--- config.mk ---
export PLATFORM = ihp-sg13g2
export DESIGN_NAME = instr_fetch
export DESIGN_NICKNAME = d
export VERILOG_FILES = /design/src/rtl/instr_fetch.sv
export SDC_FILE = /design/constraint.sdc
export NUM_CORES = 1
export LEC_CHECK = 0
export BUFFER_PORTS_ARGS = -buffer_cell sg13g2_buf_2
export CORE_ASPECT_RATIO = 0.75
export CORE_MARGIN = 20
export CORE_UTILIZATION = 40
export DETAILED_ROUTE_END_ITERATION = 16
export PLACE_DENSITY = 0.65
export SYNTH_ARGS = -nofsm -noshare
export SYNTH_HDL_FRONTEND = slang
export SYNTH_SLANG_ARGS = --single-unit
--- constraint.sdc ---
create_clock -name clk -period 2.45 [get_ports clk]
set_input_delay 0.245 -clock clk [delete_from_list [all_inputs] [get_ports clk]]
set_output_delay 0.245 -clock clk [all_outputs]
set_load 0.01 [all_outputs]
--- src/rtl/instr_fetch.sv ---
// Instruction fetch unit: issues one instruction-memory read per FETCH phase,
// with misalignment detection and a bounded wait for the memory acknowledge.
module instr_fetch #(
  parameter int TIMEOUT = 255
) (
  input  logic        clk,
  input  logic        reset,
  input  logic [2:0]  state,
  input  logic [63:0] pc_in,
  output logic        imem_req,
  output logic [63:0] imem_addr,
  input  logic        imem_ack,
  input  logic [31:0] imem_rdata,
  output logic [31:0] instr,
  output logic [63:0] pc_plus_4,
  output logic        fetch_done,
  output logic        fetch_err
);

  localparam logic [2:0] FETCH   = 3'b000;
  localparam logic [7:0] TO_LAST = 8'(TIMEOUT - 1);

  typedef enum logic [1:0] {IDLE, REQ, DONE, ERR} fsm_t;

  fsm_t        fsm_q;
  logic [63:0] fetch_pc;
  logic [7:0]  to_cnt;
  logic        in_fetch;

  // Sequential PC; the 64-bit add wraps naturally at the top of the space.
  function automatic logic [63:0] seq_pc(input logic [63:0] pc);
    return pc + 64'd4;
  endfunction

  assign in_fetch  = (state == FETCH);
  assign imem_addr = fetch_pc;

  always_ff @(posedge clk or negedge reset) begin
    if (!reset) begin
      fsm_q      <= IDLE;
      fetch_pc   <= '0;
      to_cnt     <= '0;
      imem_req   <= 1'b0;
      instr      <= '0;
      pc_plus_4  <= '0;
      fetch_done <= 1'b0;
      fetch_err  <= 1'b0;
    end else begin
      case (fsm_q)
        IDLE: begin
          if (in_fetch) begin
            fetch_pc <= pc_in;
            to_cnt   <= '0;
            if (pc_in[1:0] != 2'b00) begin
              fsm_q     <= ERR;
              fetch_err <= 1'b1;
            end else begin
              fsm_q    <= REQ;
              imem_req <= 1'b1;
            end
          end
        end
        // Once issued, a request runs to ack or timeout regardless of state.
        REQ: begin
          if (imem_ack) begin
            instr      <= imem_rdata;
            pc_plus_4  <= seq_pc(fetch_pc);
            imem_req   <= 1'b0;
            fetch_done <= 1'b1;
            fsm_q      <= DONE;
          end else if (to_cnt == TO_LAST) begin
            imem_req  <= 1'b0;
            fetch_err <= 1'b1;
            fsm_q     <= ERR;
          end else begin
            to_cnt <= to_cnt + 8'd1;
          end
        end
        DONE: begin
          if (!in_fetch) begin
            fetch_done <= 1'b0;
            fsm_q      <= IDLE;
          end
        end
        ERR: begin
          if (!in_fetch) begin
            fetch_err <= 1'b0;
            fsm_q     <= IDLE;
          end
        end
        default: fsm_q <= IDLE;
      endcase
    end
  end

endmodule

==> flow_summary.toml, run 1 <==
[clock_network]
cts_sinks = 173
cts_tree = "done"
cts-root-buf = "buf_8"
clk_pin_slew_ns = 0.03
htreeDepth = 5
clk_latency_ns = 0.37
cts_max_path_buffers = 3
cts_made_buffers = 49

[timing]
setup_tns_ns = 0
max_freq_mhz = 556
slew_headroom_pct = 83.8
slew_viol_final = 0
drv_fanout = 1
grt_setup_unrepaired = "false"
period_share_pct = 73.4
min_period_ns = 1.80
finClkSkew_ns = 0.0104
hold_viol_final = 0
setup_viol = 0
tightest_slew_ns = 0.406

[critical_path]
path_buf_inv = 1
start_kind = "register"
critPathArrivalTime_ns = 2.04
path_cells = "nand3_1 > nor4_1 > nand4_1 > buf_1 > nor3_2 > xnor2_1 > o21ai_1"
critPathKind = "reg -> reg"
slowest_stage = "nand4_1"
ff2ff_path_depth = 7
worstPathRequired_ns = 2.70
r2r_start = "imem_addr[30]"
path_max_fanout = 6
slowest_delay_ns = 0.35
cp_top_family = "simple AND/OR/NAND/NOR gates"
end_kind = "register"
rrSetupSlack_ns = 0.65
r2r-end = "pc_plus_4[52]"

[power_and_ir_drop]
combinationalPowerShare_pct = 19.7
power_leakage_nw = 1130
p_clk_share_pct = 26.6
swShare_pct = 23.2
power_density_nw_per_um2 = 587
p_int_mw = 8.32
power_mw = 10.8
pwr-share-seq_pct = 53.7
peakVddDrop_uv = 3720
power_switching_mw = 2.52

[floorplan]
coreArea_sq_um = 34500
num_io_pins = 265
die-area_sq_um = 52500
die_height_um = 204
rows = 42
nWellTaps = 0
die_x_um = 258
initial_core_util_pct = 41.3

[hold_path]
hold_depth = 3
hold_class = "in -> reg"
holdPathEnd = "imem_addr[47]"
worstHoldStart = "pc_in[47]"

[synth]
yosys.area.top_type = "dfrbpq_1"
synth_cell_type_count = 31
synth_comb_area_leader = "simple AND/OR/NAND/NOR gates"
avgSynthCellArea_sq_um = 20.2
syn_nets = 808
synth_mux_area_share_pct = 10.8
synthSimpleGateAreaFrac_pct = 13.5
yosysWarnings = 1
syn-cell-area_sq_um = 14300
ys_seq_elements = 173
ys_seq_area_share_pct = 59.4
synth_top_area_share_pct = 59.4
yosys.area_share.xor_xnor_pct = 6.41
synth-compound-area-share_pct = 6.21
synth.area.top_cells = "dfrbpq_1 59%, mux2_1 11%, o21ai_1 5.2%, nand2_1 5.1%, xnor2_1 4.1%"
syn_inst = 706

[route]
antenna_left = 0
totalWireLength_um = 33600
wire_per_inst_um = 31.5
via_count = 6065
drt_pass1_iterations = 4
drt_iter0_drc = 208
drc = 0
vias_per_cell = 5.69

[layout]
antenna_cells = 0
n_fill_cell = 1916
drive_gt1_share_pct = 30.9
layout.nets = 1156
syn_to_final_growth_pct = 29.4

[status]
violations = "max-fanout violations"
outcome = "complete, but fails checks"

[global_routing]
grt_pass1_vias = 6720
grt_util_all_layers_pct = 8.35
grt_start_max_net_pins = 17
gr-total-overflow = 0
grt_pass1_wl_um = 49800
antenna_found_initial = 0

[placement]
portBuffers = 264
globalplace.congestion = 0.591
dp_hpwl_um = 27000

[flow_run]
max-cap-violations = 0
cells in the final DEF (no fill, tap or decap), types with 18 or more instances in the layout:
cell / netlist / layout
buf_1: 41 / 73
buf_2: 5 / 270
buf_8: 2 / 33
dfrbpq_1: 173 / 173
inv_1: 19 / 32
mux2_1: 84 / 84
nand2_1: 100 / 100
nand3_1: 19 / 19
nand4_1: 21 / 21
nor2_1: 18 / 18
o21ai_1: 82 / 82
xnor2_1: 40 / 40
xor2_1: 23 / 23
flip-flops by register name, summed over array words and instances (netlist names):
register and cells:
fetch_done 1, fetch_err 1, fsm_q 2, imem_addr 64
imem_req 1, instr 32, pc_plus_4 64, to_cnt 8
synth_stat cells (all sizes together):
cell type	n
nor4	8
a21oi	10
and3	2
xor2	23
nand3	19
o21ai	82
inv	19
xnor2	40
or4	1
a221oi	1
and4	4
nand2b	2
nor2	19
or2	6
nor2b	2
and2	11
or3	3
buf	50
a21o	2
nand4	21
nor3	22
nand2	100
dfrbpq	173
a22oi	1
mux2	85
worst reg2reg max path, stage by stage, from the launching register on:
cell	delay, ns
dfrbpq_1	0.24
nand3_1	0.27
nor4_1	0.32
nand4_1	0.35
buf_1	0.21
nor3_2	0.10
xnor2_1	0.11
o21ai_1	0.07
power by group through the flow:
stage                     Clock [mW]  Sequential (mW)  Combinational, mW
after floorplan                    0             5.93              0.803
after global placement             0             5.84               2.16
after detailed placement           0             5.86               2.17
after CTS                       2.92             5.84               2.18
after global routing            3.06             5.93               2.35
final                           2.88             5.82               2.13
how the worst max path moves through the flow:
stage                             start       endpoint  slack, ns  cells past startpoint
after global placement     imem_addr[2]  pc_plus_4[46]       0.64                      7
final                     imem_addr[30]  pc_plus_4[52]       0.65                      7
after CTS                  imem_addr[2]  pc_plus_4[52]       0.59                      7
after detailed placement   imem_addr[2]  pc_plus_4[46]       0.61                      7
after floorplan            imem_addr[2]  pc_plus_4[42]       1.07                      8
after global routing       imem_addr[2]  pc_plus_4[52]       0.44                      7
through the flow:
stage	instance area, sq um	std cells	setup slack (ns)	util (%)	hold slack (ns)
2_1_floorplan	14300	706	1.07	-	0.287
3_3_place_gp	16900	1001	0.645	48.8	0.272
5_1_grt	18500	1065	0.444	53.5	0.00336
3_5_place_dp	16900	1001	0.607	48.8	0.276
4_1_cts	18400	1063	0.588	53.4	0.0176
6_report	18500	1065	0.651	53.5	0.0369
cell type report:
| cell class | count | area (sq um) | area share (%) |
|---|---|---|---|
| multi-input cells | 464 | 5270 | 28.5 |
| clock inverters | 13 | 70.8 | 0.383 |
| repair buffers | 347 | 3040 | 16.5 |
| flip-flops and latches | 173 | 8480 | 45.9 |
| inverters | 19 | 103 | 0.560 |
| clock buffers | 49 | 1500 | 8.15 |
kinds of logic (layout without fill, tap and decap cells):
family	Yosys count	after routing
AO/OA/AOI/OAI	96	96
XOR/XNOR	63	63
flip-flops	173	173
buffers and inverters	69	428
AND/OR/NAND/NOR	220	220
multiplexers	85	85
timing repair:
item,4_1_cts,5_1_grt
hold endpoints to repair,0,2
setup buffers,0,0
gates resized for setup,0,0
hold buffers,0,2
routing by layer:
metal / track usage, % / wire (um) / vias up
Metal5: 0 / 0 / -
Metal4: 0 / 32 / 0
Metal3: 14.7 / 16300 / 8
Metal2: 19.1 / 17300 / 2787
Metal1: - / - / 3270
Note: power is estimated with default switching activity, not from simulation.
==> run 2: changes to the inputs <==
==> constraint.sdc (replaced) <==
create_clock -name clk -period 1.87 [get_ports clk]
set_input_delay 0.187 -clock clk [delete_from_list [all_inputs] [get_ports clk]]
set_output_delay 0.187 -clock clk [all_outputs]
set_load 0.01 [all_outputs]
==> flow_summary.toml, run 2 (synthesized netlist as in run 1, its figures left out) <==
[critical_path]
r2r-end = "pc_plus_4[63]"
critPathArrivalTime_ns = 1.97
path_max_fanout = 7
slowest_delay_ns = 0.35
slowest_stage = "nand3_1"
path_buf_inv = 0
crit_path_end = "pc_plus_4[63]"
crit_start = "imem_addr[26]"
path_cells = "nand4_1 > nor4_1 > nand3_1 > or2_1 > or4_1 > nand3_1"
r2r_start = "imem_addr[26]"
cp_common_cell = "nand3_1"
critPathKind = "reg -> reg"
end_kind = "register"
cp_top_family = "simple AND/OR/NAND/NOR gates"
worstPathRequired_ns = 2.12
rrSetupSlack_ns = 0.16
ff2ff_path_depth = 6
start_kind = "register"
path_depth = 6

[floorplan]
die-area_sq_um = 52500
nWellTaps = 0
num_io_pins = 265
coreArea_sq_um = 34500
die_x_um = 258
die_height_um = 204
rows = 42
initial_core_util_pct = 41.3

[clock_network]
cts_resized = 0
cts_tree = "done"
clk_pin_slew_ns = 0.03
cts_sinks = 173
cts_made_buffers = 49
cts-root-buf = "buf_8"
clk_latency_ns = 0.38
cts_max_path_buffers = 3
htreeDepth = 5

[power_and_ir_drop]
power_switching_mw = 3.31
peakVddDrop_uv = 8950
p_int_mw = 11.0
combinationalPowerShare_pct = 20.4
power_mw = 14.3
pwr-share-seq_pct = 53.2
power_density_nw_per_um2 = 717
p_clk_share_pct = 26.3
power_leakage_nw = 1070
swShare_pct = 23.1

[layout]
layout.nets = 1252
final_common_cell = "buf_2"
syn_to_final_growth_pct = 40.0
antenna_cells = 0
seq_area_sq_um = 8480
final_cell_mix = "272 x buf_2, 173 x dfrbpq_1, 100 x nand2_1"
multi_input_area_sq_um = 5270
n_fill_cell = 1798
drive_gt1_share_pct = 28.9

[placement]
dp_hpwl_um = 26900
globalplace.congestion = 0.591
portBuffers = 264

[timing]
setup_viol = 0
slew_viol_final = 0
grt_setup_unrepaired = "false"
max_freq_mhz = 583
min_period_ns = 1.71
setup_tns_ns = 0
period_share_pct = 91.7
slew_headroom_pct = 86.4
hold_viol_final = 0
drv_fanout = 1
tightest_slew_ns = 0.341
finClkSkew_ns = 0.0184

[status]
violations = "max-fanout violations"
outcome = "complete, but fails checks"

[route]
via_count = 6443
wire_per_inst_um = 29.8
drt_pass1_iterations = 4
drt_iter0_drc = 236
antenna_left = 0
totalWireLength_um = 34600
drc = 0
vias_per_cell = 5.55

[global_routing]
grt_util_all_layers_pct = 8.54
grt_start_max_net_pins = 17
antenna_found_initial = 0
gr-total-overflow = 0
grt_pass1_wl_um = 51100
grt_pass1_vias = 6948

[flow_run]
max-cap-violations = 0

[hold_path]
hold_class = "in -> reg"
-- run 2: cell count changes in the layout (fill, tap and decap cells not counted) --
cell	previous run	this run
buf_8	33	37
dlygate4sd3_1	2	84
buf_1	73	81
buf_2	270	272
-- run 2: area by class of cell --
type                    instances  share of cell area, %
repair buffers                443                   22.8
clock buffers                  49                   7.53
inverters                      19                  0.518
clock inverters                13                  0.354
multi-input cells             464                   26.4
flip-flops and latches        173                   42.4
-- run 2: timing repair --
| action | CTS | global route |
|---|---|---|
| setup endpoints to repair | 0 | 7 |
| setup buffers | 0 | 2 |
| hold buffers | 81 | 3 |
| endpoints found under the hold margin | 81 | 3 |
-- run 2: worst min path at each step --
stage                               from             to  slack, ns  cells after the start
after floorplan                    reset     fetch_done       0.28                      0
after global placement      pc_plus_4[2]   pc_plus_4[2]       0.27                      2
after detailed placement   pc_plus_4[15]  pc_plus_4[15]       0.28                      2
after CTS                 imem_rdata[20]      instr[20]     0.0002                      2
after global routing           pc_in[62]  imem_addr[62]      0.005                      2
final                     imem_rdata[20]      instr[20]       0.02                      2
-- run 2: per-layer routing --
metal	GRT usage, %	up-vias	part of all wire (%)	wire, um
Metal5	0	-	0.038	13
Metal4	0	5	0.94	325
Metal3	14.7	48	47	16400
Metal2	19.9	2927	52	17800
Metal1	-	3463	-	-
-- run 2: power by group through the flow --
stage | Clock, mW | Combinational, mW | Sequential [mW]
CTS | 3.82 | 2.98 | 7.64
finish | 3.77 | 2.93 | 7.62
global placement | 0 | 2.86 | 7.64
global route | 4.00 | 3.22 | 7.76
detailed placement | 0 | 2.87 | 7.66
floorplan | 0 | 1.05 | 7.76
-- run 2: metrics by stage --
step	std cells	hold slack, ns	cell area [sq um]	utilization [%]	setup WS, ns
final	1161	0.0191	20000	57.9	0.155
after global routing	1161	0.00485	20000	57.9	0.0356
after CTS	1156	0.000175	19900	57.7	0.0296
after detailed placement	1013	0.275	17000	49.3	0.0637
after global placement	1013	0.271	17000	49.3	0.138
after floorplan	706	0.283	14300	-	0.495
-- run 2: worst reg2reg max path, delay by kind of cell, from the launching register on --
| kind | cells | stage delay (ns) |
|---|---|---|
| flip-flops | 1 | 0.26 |
| AND/OR/NAND/NOR | 6 | 1.33 |
==> run 3: changes to the inputs <==
--- a/config.mk
+++ b/config.mk
@@ -6,11 +6,13 @@
 export NUM_CORES = 1
 export LEC_CHECK = 0
 export BUFFER_PORTS_ARGS = -buffer_cell sg13g2_buf_2
+export CELL_PAD_IN_SITES_DETAIL_PLACEMENT = 0
+export CELL_PAD_IN_SITES_GLOBAL_PLACEMENT = 1
 export CORE_ASPECT_RATIO = 0.75
 export CORE_MARGIN = 20
 export CORE_UTILIZATION = 40
 export DETAILED_ROUTE_END_ITERATION = 16
-export PLACE_DENSITY = 0.65
+export PLACE_DENSITY_LB_ADDON = 0.1
 export SYNTH_ARGS = -nofsm -noshare
 export SYNTH_HDL_FRONTEND = slang
 export SYNTH_SLANG_ARGS = --single-unit
==> flow_summary.toml, run 3 (synthesized netlist as in run 1, its figures left out) <==
[placement]
dp_cells = 1013
globalplace.congestion = 0.562
placed_area_sq_um = 17100
dp_hpwl_um = 28300
portBuffers = 264
post-place-ws_ns = 0.0390

[power_and_ir_drop]
power_mw = 14.4
peakVddDrop_uv = 14800
power_leakage_nw = 1060
power_density_nw_per_um2 = 714

[clock_network]
cts_sinks = 173
clk_latency_ns = 0.38
htreeDepth = 5
cts_tree = "done"
cts-root-buf = "buf_8"
clk_pin_slew_ns = 0.03
cts_max_path_buffers = 3
cts_made_buffers = 49

[floorplan]
rows = 42
nWellTaps = 0
initial_core_util_pct = 41.3
die_height_um = 204
coreArea_sq_um = 34500
num_io_pins = 265
die-area_sq_um = 52500
die_x_um = 258

[timing]
tightest_slew_ns = 0.316
max_freq_mhz = 623
min_period_ns = 1.60
setup_slack_ns = 0.266
grt_setup_unrepaired = "false"
drv_fanout = 1
slew_viol_final = 0
setup_tns_ns = 0
setup_viol = 0
slew_headroom_pct = 87.4
period_share_pct = 85.8
finClkSkew_ns = 0.0199
hold_slack_ns = 0.0256
hold_viol_final = 0

[critical_path]
end_kind = "register"
critPathArrivalTime_ns = 1.84
ff2ff_path_depth = 7
start_kind = "register"
slowest_stage = "nand3_1"
path_cells = "nand3_1 > nor3_1 > nand4_1 > buf_1 > nor4_1 > xnor2_1 > o21ai_1"
critPathKind = "reg -> reg"
worstPathRequired_ns = 2.11
path_max_fanout = 7
slowest_delay_ns = 0.30

[route]
antenna_left = 0
drt_iter0_drc = 343
drt_pass1_iterations = 4
wire_per_inst_um = 30.9
drc = 0
totalWireLength_um = 36100
vias_per_cell = 5.67
via_count = 6639

[global_routing]
grt_pass1_wl_um = 53100
grt_start_max_net_pins = 17
gr-total-overflow = 0
grt_util_all_layers_pct = 8.85
grt_pass1_vias = 7061
antenna_found_initial = 0

[layout]
finish.utilization_pct = 58.4
finalInstanceArea_sq_um = 20200
final_common_cell = "buf_2"
layout.nets = 1261
antenna_cells = 0
final_cell_mix = "271 x buf_2, 173 x dfrbpq_1, 100 x nand2_1"
syn_to_final_growth_pct = 41.3
drive_gt1_share_pct = 29.2
instances_no_fill = 1170

[flow_run]
max-cap-violations = 0

[hold_path]
hold_depth = 2
hold_class = "in -> reg"

[status]
outcome = "complete, but fails checks"
violations = "max-fanout violations"
==> run 3: cell types whose count changed in the layout (fill, tap and decap cells not counted) <==
cell | previous run | this run
buf_1 | 81 | 78
buf_2 | 272 | 271
buf_4 | 2 | 9
dlygate4sd3_1 | 84 | 90
nor4_1 | 8 | 7
nor4_2 | 0 | 1
==> run 3: routing by layer <==
metal	vias to the layer above	routed length, um	track usage (%)
Metal4	0	291	0.0492
Metal5	-	0	0
Metal2	3111	20000	22.1
Metal1	3468	-	-
Metal3	60	15800	14.0
==> run 3: what timing repair did <==
action                     4_1_cts  5_1_grt
hold buffers                    78       12
hold endpoints to repair        78       12
setup buffers                    0        5
gates resized for setup          0        1
setup endpoints to repair        0       16
==> run 3: final cells by class <==
type / count / area [sq um]
fillers: 1780 / 14400
flip-flops and latches: 173 / 8480
multi-input cells: 464 / 5280
repair buffers: 452 / 4720
clock buffers: 49 / 1500
inverters: 19 / 103
clock inverters: 13 / 70.8
==> run 3: critical path, delay by kind of cell (launching register included) <==
family                    cells  cell delay (ns)
and+or+nand+nor               4             0.86
AOI/OAI and AO/OA             1             0.08
buffers and inverters         1             0.17
xor gates and xnor gates      1             0.13
DFF                           1             0.22
==> run 3: worst paths after layout <==
path	slack, ns	startpoint	to
setup / recovery	0.27	imem_addr[46]	pc_plus_4[61]
hold / removal	0.03	pc_in[55]	imem_addr[55]
setup reg to reg	0.27	imem_addr[46]	pc_plus_4[61]
hold reg to reg	0.28	pc_plus_4[37]	pc_plus_4[37]
max in group asynchronous	1.23	reset	imem_addr[15]
min in group asynchronous	0.21	reset	imem_addr[58]
==> run 3: where the power goes <==
part           internal [mW]  total, mW  switching, mW
logic                   1.52       2.96           1.44
registers               6.93       7.66          0.731
clock network           2.56       3.77           1.22
total                   11.0       14.4           3.38
